$ cat src/rtl/hazard_fwd_unit.sv
// Forwarding and interlock controller for the TinyRISC pipeline.
// A shift scoreboard of destination tags (slot 0 = EX ... slot DEPTH-1 = WB)
// drives per-operand forward selects, load-use stalls and branch flush windows.
module hazard_fwd_unit #(
   parameter int unsigned REG_W        = 4,
   parameter int unsigned DEPTH        = 3,
   parameter int unsigned FLUSH_CYCLES = 2,
   parameter bit          R0_ZERO      = 1'b0,
   parameter int unsigned CNT_W        = 16
) (
   input  logic             clk,
   input  logic             rst,
   input  logic             issue_valid,
   input  logic [REG_W-1:0] issue_rd,
   input  logic             issue_wb,
   input  logic             issue_is_load,
   input  logic [REG_W-1:0] issue_rs1,
   input  logic [REG_W-1:0] issue_rs2,
   input  logic             issue_use_rs1,
   input  logic             issue_use_rs2,
   input  logic             branch_taken,
   output logic [2:0]       fwd_sel_rs1,
   output logic [2:0]       fwd_sel_rs2,
   output logic             stall,
   output logic             flush,
   output logic [CNT_W-1:0] stall_cnt,
   output logic [CNT_W-1:0] flush_cnt
);

   logic [DEPTH-1:0]            slot_valid_q;
   logic [DEPTH-1:0]            slot_wb_q;
   logic [DEPTH-1:0][REG_W-1:0] slot_rd_q;
   // Only slot 0 can cause a load-use stall, so the load flag is kept for it alone.
   logic                        slot0_load_q;
   logic [2:0]                  fc_q, fc_d;
   logic [CNT_W-1:0]            stall_cnt_q, flush_cnt_q;

   logic [DEPTH-1:0] match_rs1, match_rs2;
   logic             rs1_zero, rs2_zero;
   logic             load_use;
   logic             accept;

   // Per-slot match vectors for each source operand.
   always_comb begin
      rs1_zero  = R0_ZERO && (issue_rs1 == '0);
      rs2_zero  = R0_ZERO && (issue_rs2 == '0);
      match_rs1 = '0;
      match_rs2 = '0;
      for (int k = 0; k < int'(DEPTH); k++) begin
         match_rs1[k] = issue_use_rs1 & slot_valid_q[k] & slot_wb_q[k] &
                        (slot_rd_q[k] == issue_rs1) & ~rs1_zero;
         match_rs2[k] = issue_use_rs2 & slot_valid_q[k] & slot_wb_q[k] &
                        (slot_rd_q[k] == issue_rs2) & ~rs2_zero;
      end
   end

   // Forward selects: scan oldest to youngest so the youngest match wins.
   always_comb begin
      fwd_sel_rs1 = '0;
      fwd_sel_rs2 = '0;
      for (int k = int'(DEPTH) - 1; k >= 0; k--) begin
         if (match_rs1[k]) fwd_sel_rs1 = 3'(k + 1);
         if (match_rs2[k]) fwd_sel_rs2 = 3'(k + 1);
      end
   end

   // Hazard decode: flush has priority over a load-use stall.
   always_comb begin
      load_use = issue_valid & slot0_load_q & (match_rs1[0] | match_rs2[0]);
      flush    = branch_taken | (fc_q != 3'd0);
      stall    = load_use & ~flush;
      accept   = issue_valid & ~stall & ~flush;
      if (branch_taken) begin
         fc_d = 3'(FLUSH_CYCLES - 1);
      end else if (fc_q != 3'd0) begin
         fc_d = fc_q - 3'd1;
      end else begin
         fc_d = fc_q;
      end
   end

   // Scoreboard shift: slot 0 takes the issue fields or a bubble; the last slot retires.
   always_ff @(posedge clk or negedge rst) begin
      if (!rst) begin
         slot_valid_q <= '0;
         slot_wb_q    <= '0;
         slot_rd_q    <= '0;
         slot0_load_q <= 1'b0;
      end else begin
         slot_valid_q <= {slot_valid_q[DEPTH-2:0], accept};
         slot_wb_q    <= {slot_wb_q[DEPTH-2:0], issue_wb};
         slot_rd_q    <= {slot_rd_q[DEPTH-2:0], issue_rd};
         slot0_load_q <= issue_is_load;
      end
   end

   // Flush down-counter and saturating statistics counters.
   always_ff @(posedge clk or negedge rst) begin
      if (!rst) begin
         fc_q        <= 3'd0;
         stall_cnt_q <= '0;
         flush_cnt_q <= '0;
      end else begin
         fc_q <= fc_d;
         if (stall && (stall_cnt_q != '1)) stall_cnt_q <= stall_cnt_q + 1'b1;
         if (branch_taken && (flush_cnt_q != '1)) flush_cnt_q <= flush_cnt_q + 1'b1;
      end
   end

   assign stall_cnt = stall_cnt_q;
   assign flush_cnt = flush_cnt_q;

endmodule

$ cat config.mk
export PLATFORM = ihp-sg13g2
export DESIGN_NAME = hazard_fwd_unit
export DESIGN_NICKNAME = d
export VERILOG_FILES = /design/src/rtl/hazard_fwd_unit.sv
export SDC_FILE = /design/constraint.sdc
export NUM_CORES = 1
export LEC_CHECK = 0
export BUFFER_PORTS_ARGS = -buffer_cell sg13g2_buf_4
export CELL_PAD_IN_SITES_DETAIL_PLACEMENT = 0
export CELL_PAD_IN_SITES_GLOBAL_PLACEMENT = 1
export CORE_MARGIN = 30
export CORE_UTILIZATION = 44
export CTS_CLUSTER_SIZE = 8
export DETAILED_ROUTE_END_ITERATION = 12
export GPL_TIMING_DRIVEN = 0
export HOLD_SLACK_MARGIN = 0.06
export PLACE_DENSITY = 0.82
export SETUP_SLACK_MARGIN = 0.4
export SLEW_MARGIN = 40
export SYNTH_ARGS = -nofsm -noshare
export SYNTH_HDL_FRONTEND = slang
export SYNTH_SLANG_ARGS = --single-unit
$ cat constraint.sdc
create_clock -name clk -period 1.7 [get_ports clk]
set_input_delay 0.085 -clock clk [delete_from_list [all_inputs] [get_ports clk]]
set_output_delay 0.085 -clock clk [all_outputs]
set_load 0.01 [all_outputs]
==> results of run 1 <==
==> critical path: stages, from the launching register on <==
cell	delay, ns
dfrbpq_2	0.20
xor2_1	0.11
nor3_2	0.14
buf_1	0.10
buf_1	0.07
buf_1	0.07
buf_1	0.06
buf_1	0.07
buf_2	0.08
nand2_2	0.05
nand2_2	0.04
buf_4	0.09
==> what timing repair did <==
action,in CTS,in global routing
endpoints found under the setup margin,18,16
endpoints found under the hold margin,9,0
setup buffers,11,10
gates cloned,0,0
pin swaps,6,12
gates resized for setup,9,17
hold buffers,7,0
==> stage by stage <==
stage	instance area, um2	utilization (%)
final	6090	58.4
after floorplan	4650	-
after global placement	5480	52.5
after CTS	5940	57.0
after detailed placement	5540	53.1
after global routing	6090	58.4
==> synthesized netlist by cell type, drive strengths merged (5+ instances only) <==
cell type	n
nand2b	5
xnor2	13
inv	14
a21oi	6
nor4	10
buf	5
nand4	9
dfrbpq	54
xor2	29
nor3	18
nand3	10
mux2	8
nand2	19
nor2	13
==> state kept, by name (all words and copies together) (netlist names) <==
signal,cells
slot_rd_q,12
slot_valid_q,3
fc_q,3
stall_cnt,16
slot_wb_q,3
slot0_load_q,1
flush_cnt,16
==> power by group through the flow <==
stage	sequential, uW	clock (uW)	combinational [uW]
final	1930	465	330
after global placement	1950	0	304
after global routing	1950	523	363
after detailed placement	1950	0	313
after floorplan	1950	0	102
after CTS	1930	482	334
==> routing by layer <==
| metal | GRT usage [%] | share of wire [%] |
|---|---|---|
| Metal5 | 0 | 0 |
| Metal4 | 0 | 1.3 |
| Metal3 | 7.13 | 43 |
| Metal2 | 11.4 | 55 |
==> placed cells by master, fill, tap and decap left out, drive strengths merged, types with 2 or more instances in the layout <==
cell / n
buf: 101
dfrbpq: 54
xor2: 29
nand2: 19
nor3: 18
inv: 16
xnor2: 13
nor2: 13
nand3: 10
nor4: 10
nand4: 9
mux2: 8
dlygate4sd3: 7
a21oi: 6
nand2b: 5
and2: 4
o21ai: 4
or2: 3
a22oi: 3
and4: 3
a21o: 3
and3: 2
tielo: 2
==> worst paths after layout <==
path                                           start                        end  slack [ns]  cells after the start
setup / recovery              slot_rd_q[1]$_DFF_PN0_             fwd_sel_rs1[0]        0.31                     11
hold / removal                          branch_taken   flush_cnt[4]$_DFFE_PN0P_        0.11                      4
setup reg to reg                 fc_q[1]$_DFFE_PN0P_   stall_cnt[9]$_DFFE_PN0P_        0.43                      7
hold reg to reg            slot_valid_q[1]$_DFF_PN0_  slot_valid_q[2]$_DFF_PN0_        0.21                      0
max in group asynchronous                        rst  flush_cnt[13]$_DFFE_PN0P_        0.93                      4
min in group asynchronous                        rst     slot_rd_q[7]$_DFF_PN0_        0.21                      2
==> kinds of logic (layout without fill, tap and decap cells) <==
family	after synthesis	in the layout
DFF	54	54
xor gates and xnor gates	42	42
AOI/OAI and AO/OA	16	16
other	1	2
muxes	8	8
and+or+nand+nor	99	99
buffers and inverters	19	124
==> cell type report <==
class | instances | area (um2)
plain buffers | 5 | 67.1
inverters | 14 | 76.2
flip-flops and latches | 54 | 2660
clock inverters | 2 | 10.9
fillers | 550 | 4340
clock buffers | 9 | 131
tie cells | 2 | 14.5
repair buffers | 94 | 1180
multi-input cells | 165 | 1960
==> results.yml, run 1 <==
run_status:
  status: "complete, no violations"
logic_synthesis:
  syn_inst: 239
  synthMuxAreaShare_pct: 3.13
  synth-compound-area-share_pct: 3.47
  avgSynthCellArea_um2: 19.4
  ys_seq_area_share_pct: 57.0
  synthesis.area_mm2: 0.00464
  ys_ff_latch: 54
  synth_xor_area_share_pct: 13.1
  synth_area_leader_cell: "dfrbpq_1"
  post-synth-top-area-fraction_pct: 57.0
  yosysUniqueCellTypes: 29
  synth_ff_type: "dfrbpq_1"
  synth_comb_area_leader: "simple AND/OR/NAND/NOR gates"
  ys_warn_count: 1
  synth_area_leaders: "dfrbpq_1, xor2_1, xnor2_1, nor3_1, mux2_1"
  synthSimpleGateAreaFrac_pct: 20.4
global_routing:
  grt_max_degree: 9
  grt_pass1_wl_mm: 13.2
  antenna_found_initial: 0
  grt_usage_pct: 4.51
  grt_pass1_vias: 2079
  grt_remaining_overflow: 0
clock_network:
  clock_path_buffers: 2
  cts_tree: "done"
  htree_levels: 3
  clkLatencyLatePin_ns: 0.23
  cts_buffers: 9
  clock_sinks: 54
  path_clk_slew_ns: 0.05
  cts_root_buf: "buf_4"
die:
  pin_count: 60
  fp.dieH_um: 163
  dieArea_mm2: 0.0265
  taps: 0
  fp.dieW_um: 163
  coreArea_mm2: 0.0104
  start_util_pct: 44.5
  row_count: 27
drt:
  route.metal4.wl_um: 118
  firstDrtPassIters: 4
  wl_metal2_mm: 4.91
  dr.first_iter.drc_count: 86
  route.metal3.wl_mm: 3.86
  vias: 1942
  final_antenna_net_count: 0
  wl_mm: 8.88
  wl_per_cell_um: 25.7
  drcViolationCount: 0
  via_per_inst: 5.63
placement:
  hpwl_mm: 6.97
  dp_slack_ns: 0.190
  place_inst: 306
  globalplace.congestion: 0.505
  portBuffers: 57
critical_path:
  crit_path_end_kind: "output pin"
  cp.arrival_ns: 1.30
  cp_max_fo: 3
  worstPathRequired_ns: 1.62
  startpoint_type: "flop"
  critPathKind: "flop to output pin"
power_and_ir_drop:
  irDropWorstVdd_uv: 3190
  p_seq_share_pct: 70.9
  leakage_uw: 0.311
  p_per_area_mw_per_mm2: 448
  clockPowerShare_pct: 17.0
  p_int_uw: 2250
  power.switching_uw: 483
  total_power_uw: 2730
  swShare_pct: 17.7
  combPwrFrac_pct: 12.1
timing:
  timing.hold.ws_ns: 0.112
  finalCriticalPeriod_ns: 1.39
  max-slew-margin-rel_pct: 90.4
  max_freq_mhz: 722
  period_share_pct: 81.5
  setup_viol: 0
  tightest_slew_ns: 0.241
  drv_slew: 0
  clock_skew_ns: 0.00444
  hold_viol_final: 0
  drv_fanout: 0
  rsz0062_at_grt: "yes"
  setup_ws_ns: 0.315
  tns_ns: 0
min_path:
  hold_path_class: "primary input to flop"
cells_and_area:
  n_antenna_cell: 0
  final_layout_size_suffix_gt1_share_pct: 28.4
  area_growth_pct: 31.2
  stdcell_count: 345
  fin_nets: 365
flow_run:
  cap_violations: 0
(Power assumes the default switching activity.)
==> run 2, diff against run 1 <==
Settings changed: ABC_AREA set to 1, PLACE_DENSITY 0.82 to 0.83.
Clock period 1.7 ns to 1.4 ns, I/O delays scaled along.
==> results.yml, run 2 <==
die:
  row_count: 28
  coreArea_mm2: 0.0112
  taps: 0
  pin_count: 60
  dieArea_mm2: 0.0277
  start_util_pct: 44.5
  fp.dieW_um: 167
  fp.dieH_um: 167
cells_and_area:
  layout_common_cells: "buf_1, buf_4, nand2_1, dfrbpq_1, nand3_1"
  fin_area_mm2: 0.00782
  n_antenna_cell: 0
  final_layout_size_suffix_gt1_share_pct: 32.2
  final_common_cell: "buf_1"
  area_growth_pct: 56.5
  fin_nets: 559
placement:
  globalplace.congestion: 0.505
  portBuffers: 56
  hpwl_mm: 7.78
  dpl-instance-area_mm2: 0.00601
critical_path:
  cp.arrival_ns: 1.85
  worstPathRequired_ns: 1.33
  critPathMostFrequentCell: "buf_1"
  cp_max_fo: 3
  startpoint_type: "flop"
  slowest_delay_ns: 0.22
  reg2reg_from: "flush_cnt[0]$_DFFE_PN0P_"
  critPathKind: "flop to output pin"
  crit_chain: "buf_1 -> buf_1 -> buf_1 -> buf_1 -> buf_1 -> buf_1 -> buf_1 -> buf_1 -> buf_1 -> buf_1 -> buf_1 -> buf_1 -> buf_1 -> buf_1 -> buf_1 -> buf_1 -> buf_1 -> buf_1 -> buf_4"
  r2r_setup_slack_ns: -0.45
  crit_path_end_kind: "output pin"
  timing.rr.end: "flush_cnt[3]$_DFFE_PN0P_"
  cp_slowest_cell: "dfrbpq_2"
  r2r_cells: 21
logic_synthesis:
  synthesis.area_mm2: 0.00500
  ys_warn_count: 1
  synth.most_common_cell: "dfrbpq_1"
  ys_seq_area_share_pct: 52.9
  syn_inst: 302
  synth_area_leader_cell: "dfrbpq_1"
  yosysUniqueCellTypes: 25
  synth_ff_type: "dfrbpq_1"
  avgSynthCellArea_um2: 16.5
  synth_commonest_cells: "dfrbpq_1, nand2_1, nand3_1"
  ys_ff_latch: 54
  post-synth-top-area-fraction_pct: 52.9
  synth_area_leaders: "dfrbpq_1, nand2_1, xnor2_1, nand3_1, xor2_1"
timing:
  hold_viol_final: 0
  drv_slew: 0
  period_share_pct: 137
  clock_skew_ns: 0.00657
  max_freq_mhz: 522
  max-slew-margin-rel_pct: 90.4
  rsz0062_at_grt: "yes"
  timing.hold.ws_ns: 0.0812
  tightest_slew_ns: 0.241
  setup_viol: 33
  finalCriticalPeriod_ns: 1.92
  drv_fanout: 0
  setup_ws_ns: -0.516
drt:
  vias: 2895
  dr.first_iter.drc_count: 123
  drcViolationCount: 0
  wl_metal2_mm: 7.70
  wl_mm: 12.9
  wl_per_cell_um: 23.7
  route.metal3.wl_mm: 4.67
  firstDrtPassIters: 4
  routed.top_layer: "Metal4"
  route.metal4.wl_um: 518
  final_antenna_net_count: 0
  via_per_inst: 5.32
clock_network:
  htree_levels: 3
  clkLatencyLatePin_ns: 0.24
  clock_path_buffers: 2
  path_clk_slew_ns: 0.05
  cts_root_buf: "buf_4"
  cts_buffers: 9
  clock_sinks: 54
  cts_tree: "done"
min_path:
  hold_path_class: "primary input to flop"
  hold_depth: 3
  min_to: "slot_valid_q[0]$_DFF_PN0_"
  min_from: "issue_valid"
run_status:
  violations: "setup timing"
  status: "finished with violations"
global_routing:
  grt_pass1_vias: 2734
  grt_remaining_overflow: 0
  grt_max_degree: 9
  grt_usage_pct: 5.86
  antenna_found_initial: 0
  grt_pass1_wl_mm: 18.7
flow_run:
  cap_violations: 0
power_and_ir_drop:
  leakage_uw: 0.277
  total_power_uw: 3360
  irDropWorstVdd_uv: 6350
  p_per_area_mw_per_mm2: 429
## run 2: metrics by stage
stage	setup WS [ns]	utilization, %	setup TNS (ns)	instances
6_report	-0.516	69.6	-9.15	544
5_1_grt	-0.620	69.6	-14.19	544
4_1_cts	-0.226	65.5	-4.87	508
3_5_place_dp	-0.702	53.5	-14.06	375
3_3_place_gp	-0.419	52.5	-10.68	359
2_1_floorplan	-0.189	-	-3.89	303
## run 2: layout make-up
class                   instances  area, um2
plain buffers                  10        125
clock buffers                  14        167
clock inverters                 2       10.9
fillers                       528       3410
inverters                      27        158
multi-input cells             210       2230
flip-flops and latches         54       2670
tie cells                       2       14.5
repair buffers                225       2440
## run 2: where the power goes
| part | switching, uW | internal, uW |
|---|---|---|
| Clock | 347 | 282 |
| Sequential | 60.4 | 2180 |
| Combinational | 200 | 289 |
| Total | 607 | 2750 |
## run 2: worst max path at each step
stage / startpoint / endpoint / depth (start not counted)
after floorplan: flush_cnt[0]$_DFFE_PN0P_ / flush_cnt[9]$_DFFE_PN0P_ / 15
after global placement: flush_cnt[0]$_DFFE_PN0P_ / flush_cnt[5]$_DFFE_PN0P_ / 15
after detailed placement: flush_cnt[0]$_DFFE_PN0P_ / flush_cnt[1]$_DFFE_PN0P_ / 16
after CTS: stall_cnt[0]$_DFFE_PN0P_ / stall_cnt[8]$_DFFE_PN0P_ / 20
after global routing: stall_cnt[2]$_DFFE_PN0P_ / stall_cnt[2] / 19
final: stall_cnt[2]$_DFFE_PN0P_ / stall_cnt[2] / 19
## run 2: cells by family after synthesis
| group | count (synthesis) | synth area share, % |
|---|---|---|
| DFF | 54 | 52.9 |
| and+or+nand+nor | 157 | 28.3 |
| buffers and inverters | 37 | 4.79 |
| other | 1 | 0.145 |
| AOI/OAI and AO/OA | 16 | 3.09 |
| xor gates and xnor gates | 37 | 10.7 |
## run 2: critical path: cells and delay by family, from the launching register on
kind	cells	cell delay, ns
flip-flops	1	0.22
buffers and inverters	19	1.41
## run 2: routing by layer
layer / vias to the layer above / GRT usage [%]
Metal3: 86 / 7.76
Metal4: 0 / 0.335
Metal2: 1310 / 16.4
Metal5: - / 0
Metal1: 1499 / -
## run 2: repair_timing
action	in CTS	in global routing
setup buffers	110	36
hold buffers	7	0
pin swaps	39	27
endpoints found under the hold margin	8	0
setup endpoints to repair	38	38
resized for setup	46	44
==> run 3, diff against run 2 <==
Settings changed: CORE_UTILIZATION 44 to 39, PLACE_DENSITY 0.83 to 0.78.
Clock period 1.4 ns to 1.57 ns, I/O delays scaled along.
==> results.yml, run 3 (same netlist as run 2, synthesis figures left out) <==
run_status:
  status: "finished with violations"
  violations: "setup timing"
cells_and_area:
  post-route-util_pct: 61.1
  layout_common_cells: "buf_1, buf_4, dfrbpq_1, nand2_1, nand3_1"
  final_common_cell: "buf_1"
  fillCellCount: 649
  stdcell_count: 527
  fin_nets: 542
  final_layout_size_suffix_gt1_share_pct: 30.7
  n_antenna_cell: 0
  area_growth_pct: 51.2
global_routing:
  grt_pass1_vias: 2777
  grt_remaining_overflow: 0
  antenna_found_initial: 0
  grt_max_degree: 9
  grt_usage_pct: 5.41
  grt_pass1_wl_mm: 18.7
timing:
  setup_viol: 24
  period_share_pct: 120
  setup_ws_ns: -0.313
  clock_skew_ns: 0.00480
  drv_fanout: 0
  hold_viol_final: 0
  max-slew-margin-rel_pct: 90.0
  finalCriticalPeriod_ns: 1.88
  rsz0062_at_grt: "yes"
  tns_ns: -3.21
  drv_slew: 0
  tightest_slew_ns: 0.251
  max_freq_mhz: 531
placement:
  dp_slack_ns: -0.560
  portBuffers: 56
  globalplace.congestion: 0.503
  hpwl_mm: 8.09
  place_inst: 375
die:
  fp.dieW_um: 173
  pin_count: 60
  row_count: 29
  fp.dieH_um: 173
  dieArea_mm2: 0.0300
  coreArea_mm2: 0.0124
  start_util_pct: 40.4
  taps: 0
clock_network:
  clock_sinks: 54
  htree_levels: 3
  clkLatencyLatePin_ns: 0.24
  clock_path_buffers: 2
  path_clk_slew_ns: 0.05
  cts_root_buf: "buf_4"
  cts_tree: "done"
  cts_buffers: 9
min_path:
  hold_path_class: "primary input to flop"
drt:
  dr.first_iter.drc_count: 137
  final_antenna_net_count: 0
  vias: 2713
  firstDrtPassIters: 4
  wl_mm: 12.1
  wl_per_cell_um: 23.0
  via_per_inst: 5.15
  drcViolationCount: 0
critical_path:
  worstPathRequired_ns: 1.70
  critPathKind: "flop to flop"
  startpoint_type: "flop"
  cp_max_fo: 2
  crit_path_end_kind: "flop"
  cp.arrival_ns: 2.01
power_and_ir_drop:
  combPwrFrac_pct: 14.3
  p_per_area_mw_per_mm2: 395
  clockPowerShare_pct: 18.9
  p_int_uw: 2430
  total_power_uw: 2980
  swShare_pct: 18.4
  leakage_uw: 0.354
  power.switching_uw: 548
  irDropWorstVdd_uv: 9840
  p_seq_share_pct: 66.8
flow_run:
  cap_violations: 0
-- run 3: power groups by stage --
stage | combinational, uW | sequential, uW | clock (uW)
2_1_floorplan | 140 | 2030 | 0
3_3_place_gp | 293 | 2020 | 0
3_5_place_dp | 307 | 2030 | 0
4_1_cts | 407 | 1990 | 574
5_1_grt | 460 | 2000 | 617
6_report | 426 | 1990 | 563
-- run 3: final timing paths --
path | cells after the start | slack (ns) | from | to
setup / recovery | 24 | -0.31 | flush_cnt[0]$_DFFE_PN0P_ | flush_cnt[2]$_DFFE_PN0P_
hold / removal | 3 | 0.08 | issue_valid | slot_valid_q[0]$_DFF_PN0_
setup reg to reg | 24 | -0.31 | flush_cnt[0]$_DFFE_PN0P_ | flush_cnt[2]$_DFFE_PN0P_
hold reg to reg | 0 | 0.21 | slot_valid_q[1]$_DFF_PN0_ | slot_valid_q[2]$_DFF_PN0_
max in group asynchronous | 4 | 0.79 | rst | slot_rd_q[0]$_DFF_PN0_
min in group asynchronous | 2 | 0.22 | rst | stall_cnt[12]$_DFFE_PN0P_
-- run 3: worst max-delay path, stage by stage (launching register included) --
cell and delay, ns:
dfrbpq_2 0.20, nand2_2 0.04, buf_1 0.07, buf_1 0.07, buf_1 0.07, buf_1 0.07
buf_1 0.06, buf_1 0.06, buf_1 0.06, buf_1 0.07, buf_1 0.07, buf_1 0.06
buf_1 0.07, buf_1 0.07, buf_1 0.07, buf_1 0.06, buf_1 0.06, buf_1 0.06
buf_1 0.06, buf_1 0.07, buf_1 0.07, buf_1 0.07, xnor2_1 0.09, nand3_1 0.09
nand2_1 0.04
-- run 3: through the flow --
step	hold WS, ns	area (um2)
2_1_floorplan	0.111	5060
3_3_place_gp	0.171	5870
3_5_place_dp	0.171	5990
4_1_cts	0.0656	7370
5_1_grt	0.0620	7550
6_report	0.0756	7550
-- run 3: cell type report --
| cell class | count | area [um2] | share of cell area, % |
|---|---|---|---|
| inverter | 27 | 152 | 2.02 |
| sequential | 54 | 2670 | 35.4 |
| clock inverter | 2 | 10.9 | 0.144 |
| multi-input combinational | 210 | 2260 | 29.9 |
| tie | 2 | 14.5 | 0.192 |
| timing repair buffer | 208 | 2160 | 28.7 |
| clock buffer | 14 | 167 | 2.21 |
| buffer | 10 | 116 | 1.54 |
-- run 3: timing repair --
item | 4_1_cts | 5_1_grt
setup buffers | 119 | 10
gates resized for setup | 42 | 30
hold endpoints to repair | 8 | 0
pin swaps | 42 | 16
hold buffers | 7 | 0
endpoints found under the setup margin | 37 | 38
-- run 3: layer usage --
layer | global-route usage, % | vias to the layer above | wire length [um]
Metal5 | 0 | - | 0
Metal4 | 0.160 | 0 | 398
Metal3 | 7.73 | 68 | 4810
Metal2 | 14.5 | 1175 | 6940
Metal1 | - | 1470 | -
